==> config.mk <==
export PLATFORM = ihp-sg13g2
export DESIGN_NAME = pipe_elastic
export DESIGN_NICKNAME = d
export VERILOG_FILES = /design/src/rtl/pipe_elastic.sv
export SDC_FILE = /design/constraint.sdc
export NUM_CORES = 1
export LEC_CHECK = 0
export ABC_AREA = 0
export BUFFER_PORTS_ARGS = -buffer_cell sg13g2_buf_2
export CAP_MARGIN = 20
export CORE_MARGIN = 25
export CORE_UTILIZATION = 45
export DETAILED_ROUTE_END_ITERATION = 10
export GPL_TIMING_DRIVEN = 0
export PLACE_DENSITY = 0.78
export SLEW_MARGIN = 20
export SYNTH_ARGS = -nofsm -noshare
export SYNTH_HDL_FRONTEND = slang
export SYNTH_SLANG_ARGS = --single-unit
==> constraint.sdc <==
create_clock -name clk -period 1.2 [get_ports clk]
set_input_delay 0.24 -clock clk [delete_from_list [all_inputs] [get_ports clk]]
set_output_delay 0.24 -clock clk [all_outputs]
set_load 0.005 [all_outputs]
==> src/rtl/pipe_elastic.sv <==
// Elastic valid/ready register pipeline of LENGTH stages: plain (MODE 0) or skid (MODE 1).
// Collapses bubbles, supports a synchronous flush, and reports occupancy from register state only.
module pipe_elastic #(
  parameter  int LENGTH = 2,
  parameter  int DIN    = 16,
  parameter  int MODE   = 0,
  localparam int OW     = (LENGTH == 0) ? 1 : $clog2(2*LENGTH+1)
) (
  input  logic           clk,
  input  logic           rst,
  input  logic           i_flush,
  input  logic [DIN-1:0] i_din_data,
  input  logic           i_din_valid,
  output logic           o_din_ready,
  output logic [DIN-1:0] o_dout_data,
  output logic           o_dout_valid,
  input  logic           i_dout_ready,
  output logic [OW-1:0]  o_occupancy
);

  generate
    if (LENGTH == 0) begin : g_pass
      logic [OW-1:0] r_occ;

      assign o_dout_data  = i_din_data;
      assign o_dout_valid = i_din_valid && !i_flush;
      assign o_din_ready  = i_dout_ready && !i_flush;

      always_ff @(posedge clk or posedge rst) begin
        if (rst) r_occ <= '0;
        else     r_occ <= '0;
      end
      assign o_occupancy = r_occ;
    end else begin : g_pipe
      logic [LENGTH-1:0] w_mv;
      logic [DIN-1:0]    w_md     [LENGTH];
      logic [LENGTH-1:0] w_sv;
      logic [LENGTH:0]   w_rdy;
      logic [LENGTH-1:0] w_up_vld;
      logic [DIN-1:0]    w_up_dat [LENGTH];
      logic [OW-1:0]     w_occ;

      // w_rdy[i] is the ready seen by the feeder of stage i; the last entry is the sink
      assign w_rdy[LENGTH] = i_dout_ready;
      assign w_up_vld[0]   = i_din_valid;
      assign w_up_dat[0]   = i_din_data;

      for (genvar gi = 1; gi < LENGTH; gi++) begin : g_link
        assign w_up_vld[gi] = w_mv[gi-1];
        assign w_up_dat[gi] = w_md[gi-1];
      end

      if (MODE == 0) begin : g_m0
        assign w_sv = '0;

        for (genvar gi = 0; gi < LENGTH; gi++) begin : g_st
          logic           r_mv;
          logic [DIN-1:0] r_md;

          assign w_rdy[gi] = !r_mv || w_rdy[gi+1];

          always_ff @(posedge clk or posedge rst) begin
            if (rst) begin
              r_mv <= 1'b0;
              r_md <= '0;
            end else if (i_flush) begin
              r_mv <= 1'b0;
            end else if (w_rdy[gi]) begin
              r_mv <= w_up_vld[gi];
              r_md <= w_up_dat[gi];
            end
          end

          assign w_mv[gi] = r_mv;
          assign w_md[gi] = r_md;
        end
      end else begin : g_m1
        for (genvar gi = 0; gi < LENGTH; gi++) begin : g_st
          logic           r_mv;
          logic           r_sv;
          logic [DIN-1:0] r_md;
          logic [DIN-1:0] r_sd;
          logic           w_in;
          logic           w_out;

          // Ready is a pure register output, so no combinational path crosses the stage
          assign w_rdy[gi] = !r_sv;
          assign w_in      = w_up_vld[gi] && w_rdy[gi];
          assign w_out     = r_mv && w_rdy[gi+1];

          always_ff @(posedge clk or posedge rst) begin
            if (rst) begin
              r_mv <= 1'b0;
              r_sv <= 1'b0;
              r_md <= '0;
              r_sd <= '0;
            end else if (i_flush) begin
              r_mv <= 1'b0;
              r_sv <= 1'b0;
            end else if (r_sv) begin
              if (w_out) begin
                r_md <= r_sd;
                r_sv <= 1'b0;
              end
            end else if (w_in) begin
              if (!r_mv || w_out) begin
                r_md <= w_up_dat[gi];
                r_mv <= 1'b1;
              end else begin
                r_sd <= w_up_dat[gi];
                r_sv <= 1'b1;
              end
            end else if (w_out) begin
              r_mv <= 1'b0;
            end
          end

          assign w_mv[gi] = r_mv;
          assign w_md[gi] = r_md;
          assign w_sv[gi] = r_sv;
        end
      end

      always_comb begin
        w_occ = '0;
        for (int k = 0; k < LENGTH; k++) begin
          w_occ = w_occ + OW'(w_mv[k]) + OW'(w_sv[k]);
        end
      end

      assign o_occupancy  = w_occ;
      assign o_din_ready  = w_rdy[0] && !i_flush;
      assign o_dout_valid = w_mv[LENGTH-1] && !i_flush;
      assign o_dout_data  = w_md[LENGTH-1];
    end
  endgenerate

endmodule

==> impl_metrics.yaml, run 1 <==
run_status:
  status: "finished, final reports clean"
final_layout:
  fillerInstances: 265
  diodes: 0
  drive_gt1_share_pct: 39.29
  final_cell_area_mm2: 0.003230
  syn_to_final_growth_pct: 31.27
  layout.nets: 185
synth:
  yosys-top-cells-area: "dfrbpq_1 (68%), mux2_1 (19%), mux2_2 (4.9%)"
  syn_nets: 105
  netlist_area_mm2: 0.002460
  synth_area_leader_cell: "dfrbpq_1"
  synth-seq-cells: 34
  ys.flop_type: "dfrbpq_1"
  netlist_instances: 84
  synth.avg_cell_area_um2: 29.29
  ys_warn_count: 1
  synth_top_area_share_pct: 67.70
  yosysUniqueCellTypes: 16
  synth_commonest_cells: "dfrbpq_1 (34), mux2_1 (26), mux2_2 (6), buf_8 (3), inv_1 (3)"
  synth.most_common_cell: "dfrbpq_1"
  yosysSeqAreaShare_pct: 67.70
drt:
  viasPerCell: 5.232
  firstDrtPassIters: 3
  drt.antenna.violating_nets: 0
  post_drt_wl_per_cell_um: 27.49
  drc: 0
  vias: 879
  wl_um: 4619
  drt_iter0_markers: 36
  drt-metal2-wl_um: 2651
  top_layer_used: "Metal3"
  wl_metal4_um: 0
  wl_metal3_um: 1968
sta:
  hold_viol: 0
  slew-limit-headroom_pct: 90.69
  finalMaxSlewViolations: 0
  tightest_slew_ns: 0.2335
  clock_skew_ns: 0.003727
  period_minus_slack_ns: 1.121
  drv_fanout: 0
  setup_viol_count_final: 0
  layout_setup_ws_ns: 0.07919
  fmax_mhz: 892.2
  whs_ns: 0.1663
  period_share_pct: 93.40
placed_design:
  dpl.hpwl_um: 3510
  globalplace.congestion: 0.5156
  preCtsSetupSlack_ns: -0.1025
  portBuffers: 40
  placed_area_mm2: 0.002874
setup_path:
  arrival_ns: 1.22
  crit_fanout: 3
  crit_type: "flip-flop to flip-flop"
  critPathRequiredTime_ns: 1.30
  start_kind: "flip-flop"
  critPathCaptureType: "flip-flop"
clock_tree:
  clk_pin_slew_ns: 0.04
  cts_made_buffers: 9
  htree_levels: 3
  cts_hold_buf: 0
  cts_root_buffer: "buf_4"
  clock_path_buffers: 2
  insertion_delay_ns: 0.22
  clock_sinks: 34
  cts_tree: "built"
global_routing:
  grt_pass1_vias: 967
  grt_start_max_net_pins: 9
  grt_first_pass_wirelength_um: 7020
  grt_usage_pct: 4.379
  grt_antenna_before_repair: 0
  overflow: 0
floorplanning:
  die-area_mm2: 0.01536
  pin_count: 42
  tap_cells: 0
  coreArea_mm2: 0.005274
  chipHeight_um: 123.9
  row_count: 19
  die_w_um: 123.9
  initial_utilization_pct: 46.65
worst_hold_path:
  hp-class: "input port to flip-flop"
job:
  maxCapViolCount: 0
power:
  worst_ir_drop_vdd_v: 0.002717
  power_density_mw_per_mm2: 799.7
  power.leakage_nw: 151.1
[cells in the final DEF (no fill, tap or decap), types with 2 or more instances in the layout]
cell      synthesis  routed
inv_1             3       8
buf_1             1      27
mux2_1           26      26
dfrbpq_1         34      32
mux2_2            6       6
buf_2             0      43
buf_4             0       9
buf_8             3       2
dfrbpq_2          0       2
nor2_1            2       2
[where the power goes]
group / internal (mW) / switching, mW
Combinational: 0.186 / 0.0974
Clock: 0.289 / 0.273
Sequential: 1.69 / 0.0481
[cell families after synthesis]
| logic type | share of synthesized area (%) |
|---|---|
| AO/OA/AOI/OAI | 0.3687 |
| XOR/XNOR | 0.5900 |
| flip-flops | 67.70 |
| buffers and inverters | 3.835 |
| AND/OR/NAND/NOR | 3.171 |
| other | 0.2950 |
| multiplexers | 24.04 |
[final timing paths]
check	start	endpoint	slack, ns	depth (start not counted)
max in group asynchronous	rst	g_pipe.g_m0.g_st[0].r_md[12]	0.39	4
min reg2reg	g_pipe.g_m0.g_st[0].r_md[1]	o_dout_data[1]	0.32	1
max reg2reg	g_pipe.g_m0.g_st[1].r_mv	g_pipe.g_m0.g_st[0].r_mv	0.08	12
min in group asynchronous	rst	o_dout_data[2]	0.42	3
min	i_flush	g_pipe.g_m0.g_st[0].r_mv	0.17	2
max	g_pipe.g_m0.g_st[1].r_mv	g_pipe.g_m0.g_st[0].r_mv	0.08	12
[layer usage]
layer / global-route usage (%) / vias up
Metal5: 0 / -
Metal4: 0 / 0
Metal3: 6.656 / 0
Metal2: 11.41 / 401
Metal1: - / 478
[what timing repair did]
item	4_1_cts	5_1_grt
setup buffers	15	11
setup endpoints to repair	9	10
pin swaps	2	2
resized for setup	8	3
[final cells by class]
| class | instances | area [µm²] | share of cell area [%] |
|---|---|---|---|
| timing repair buffer | 70 | 624.2 | 19.33 |
| clock inverter | 6 | 32.66 | 1.011 |
| clock buffer | 9 | 130.6 | 4.045 |
| tie | 1 | 7.258 | 0.2247 |
| sequential | 34 | 1669 | 51.69 |
| multi-input combinational | 42 | 693.1 | 21.46 |
| inverter | 3 | 18.14 | 0.5618 |
| buffer | 3 | 54.43 | 1.685 |
[critical path, stage by stage, from the launching register on]
cell      delay [ns]
dfrbpq_2        0.20
nand3b_1        0.10
buf_1           0.08
buf_1           0.07
buf_1           0.06
buf_1           0.06
buf_2           0.07
buf_2           0.07
buf_1           0.06
buf_1           0.06
buf_1           0.06
buf_1           0.06
a21oi_1         0.05
[sequential cells by signal, summed over array words and instances, names as in the netlist]
signal and count:
g_pipe.g_m0.g_st.r_md 16, o_dout_data 16, g_pipe.g_m0.g_st.r_mv 2
[metrics by stage]
step | power [mW] | instances | setup TNS (ns) | utilization (%)
final | 2.583 | 168 | 0 | 61.23
after CTS | 2.604 | 160 | 0 | 60.75
after global placement | 2.009 | 124 | -1.999 | 53.53
after global routing | 2.688 | 168 | -0.0007315 | 61.23
after floorplan | 1.885 | 84 | 0 | -
after detailed placement | 2.027 | 131 | -0.7010 | 54.49
Note: power is estimated with default switching activity, not from simulation.
==> inputs of run 2 (changes only) <==
Settings changed: CELL_PAD_IN_SITES_DETAIL_PLACEMENT from default to 1, CELL_PAD_IN_SITES_GLOBAL_PLACEMENT from default to 2, CORE_UTILIZATION 45 to 37, PLACE_DENSITY 0.78 to 0.86.
==> impl_metrics.yaml, run 2 (synthesis results as in run 1) <==
floorplanning:
  die_w_um: 131.5
  pin_count: 42
  die-area_mm2: 0.01730
  tap_cells: 0
  row_count: 21
  initial_utilization_pct: 38.44
  chipHeight_um: 131.5
  coreArea_mm2: 0.006401
clock_tree:
  clock_path_buffers: 2
  htree_levels: 3
  cts_hold_buf: 0
  clock_sinks: 34
  cts_made_buffers: 9
  cts_tree: "built"
  cts_root_buffer: "buf_4"
  clk_pin_slew_ns: 0.04
  insertion_delay_ns: 0.21
sta:
  finalMaxSlewViolations: 0
  period_minus_slack_ns: 1.111
  slew-limit-headroom_pct: 90.06
  hold_viol: 0
  rsz0062_at_grt: "no"
  fmax_mhz: 900.4
  whs_ns: 0.1838
  tightest_slew_ns: 0.2493
  clock_skew_ns: 0.002714
  setup_viol_count_final: 0
  drv_fanout: 0
  period_share_pct: 92.56
drt:
  drt.antenna.violating_nets: 0
  drc: 0
  wl_metal3_um: 2134
  vias: 860
  wl_um: 4991
  drt_iter0_markers: 24
  wl_metal4_um: 0
  viasPerCell: 5.513
  firstDrtPassIters: 2
  drt-metal2-wl_um: 2856
  post_drt_wl_per_cell_um: 31.99
placed_design:
  portBuffers: 40
  globalplace.congestion: 0.5179
  dpl.hpwl_um: 3773
  placed_area_mm2: 0.002874
setup_path:
  start_kind: "flip-flop"
  reg2reg_depth: 5
  cp-startpoint: "g_pipe.g_m0.g_st[1].r_mv"
  critPathRequiredTime_ns: 1.30
  crit_fanout: 8
  crit_type: "flip-flop to flip-flop"
  r2r_end: "o_dout_data[2]"
  reg2reg_from: "g_pipe.g_m0.g_st[1].r_mv"
  arrival_ns: 1.21
  r2r_slack_ns: 0.09
  critPathCaptureType: "flip-flop"
  cp-endpoint: "o_dout_data[2]"
final_layout:
  final_cell_area_mm2: 0.003153
  drive_gt1_share_pct: 41.03
  multi_input_area_um2: 693.1
  final_common_cell: "buf_2"
  final_cell_mix: "buf_2 (40), dfrbpq_1 (32), mux2_1 (26)"
  syn_to_final_growth_pct: 28.17
  fillerInstances: 407
  diodes: 0
  seq_area_mm2: 0.001669
  layout.nets: 173
power:
  power.leakage_nw: 212.3
  worst_ir_drop_vdd_v: 0.003472
  power_density_mw_per_mm2: 820.2
global_routing:
  grt_pass1_vias: 961
  grt_antenna_before_repair: 0
  grt_usage_pct: 4.027
  overflow: 0
  grt_first_pass_wirelength_um: 7279
  grt_start_max_net_pins: 9
job:
  maxCapViolCount: 0
worst_hold_path:
  hp-class: "input port to flip-flop"
run_status:
  status: "finished, final reports clean"
## run 2: cell types whose count changed in the layout (fill, tap and decap cells not counted), sizes merged
cell / previous run / this run
buf: 82 / 70
## run 2: worst min path at each step
stage	startpoint	to	slack, ns	cells past startpoint
6_report	i_flush	g_pipe.g_m0.g_st[0].r_mv	0.18	2
3_5_place_dp	g_pipe.g_m0.g_st[0].r_md[3]	o_dout_data[3]	0.31	1
5_1_grt	i_flush	g_pipe.g_m0.g_st[0].r_mv	0.17	2
4_1_cts	i_flush	g_pipe.g_m0.g_st[0].r_mv	0.18	2
2_1_floorplan	i_flush	g_pipe.g_m0.g_st[0].r_mv	0.29	1
3_3_place_gp	g_pipe.g_m0.g_st[0].r_md[5]	o_dout_data[5]	0.31	1
## run 2: layout make-up
class | instances | share of cell area, %
sequential | 34 | 52.93
buffer | 3 | 1.726
multi-input combinational | 42 | 21.98
inverter | 3 | 0.5754
clock inverter | 6 | 1.036
clock buffer | 9 | 4.143
tie | 1 | 0.2301
timing repair buffer | 58 | 17.38
## run 2: repair_timing
action,4_1_cts,5_1_grt
resized for setup,9,1
pin swaps,1,1
setup buffers,3,8
endpoints found under the setup margin,9,1
## run 2: through the flow
| step | power, mW | worst slack, ns | TNS, ns | instances | utilization [%] |
|---|---|---|---|---|---|
| global placement | 2.012 | -0.09703 | -3.053 | 124 | 44.10 |
| finish | 2.586 | 0.08934 | 0 | 156 | 49.26 |
| global route | 2.698 | 0.01377 | 0 | 156 | 49.26 |
| detailed placement | 2.032 | -0.1188 | -1.193 | 131 | 44.90 |
| floorplan | 1.885 | 0.1625 | 0 | 84 | - |
| CTS | 2.615 | -0.005893 | -0.005893 | 149 | 48.84 |
## run 2: routing by layer
| layer | part of all wire [%] | global-route usage (%) | vias up |
|---|---|---|---|
| Metal1 | - | - | 454 |
| Metal2 | 57 | 10.86 | 406 |
| Metal3 | 43 | 5.839 | 0 |
| Metal4 | 0 | 0 | 0 |
| Metal5 | 0 | 0 | - |
## run 2: power by group
| part | internal (mW) | total (mW) | switching [mW] |
|---|---|---|---|
| sequential | 1.69 | 1.74 | 0.0488 |
| combinational | 0.185 | 0.286 | 0.100 |
| clock | 0.290 | 0.564 | 0.274 |
## run 2: worst max-delay path, cell delays in order (launching register included)
cell      delay [ns]
dfrbpq_2        0.20
nor2b_2         0.09
nor2_2          0.21
buf_8           0.14
buf_2           0.16
mux2_1          0.19
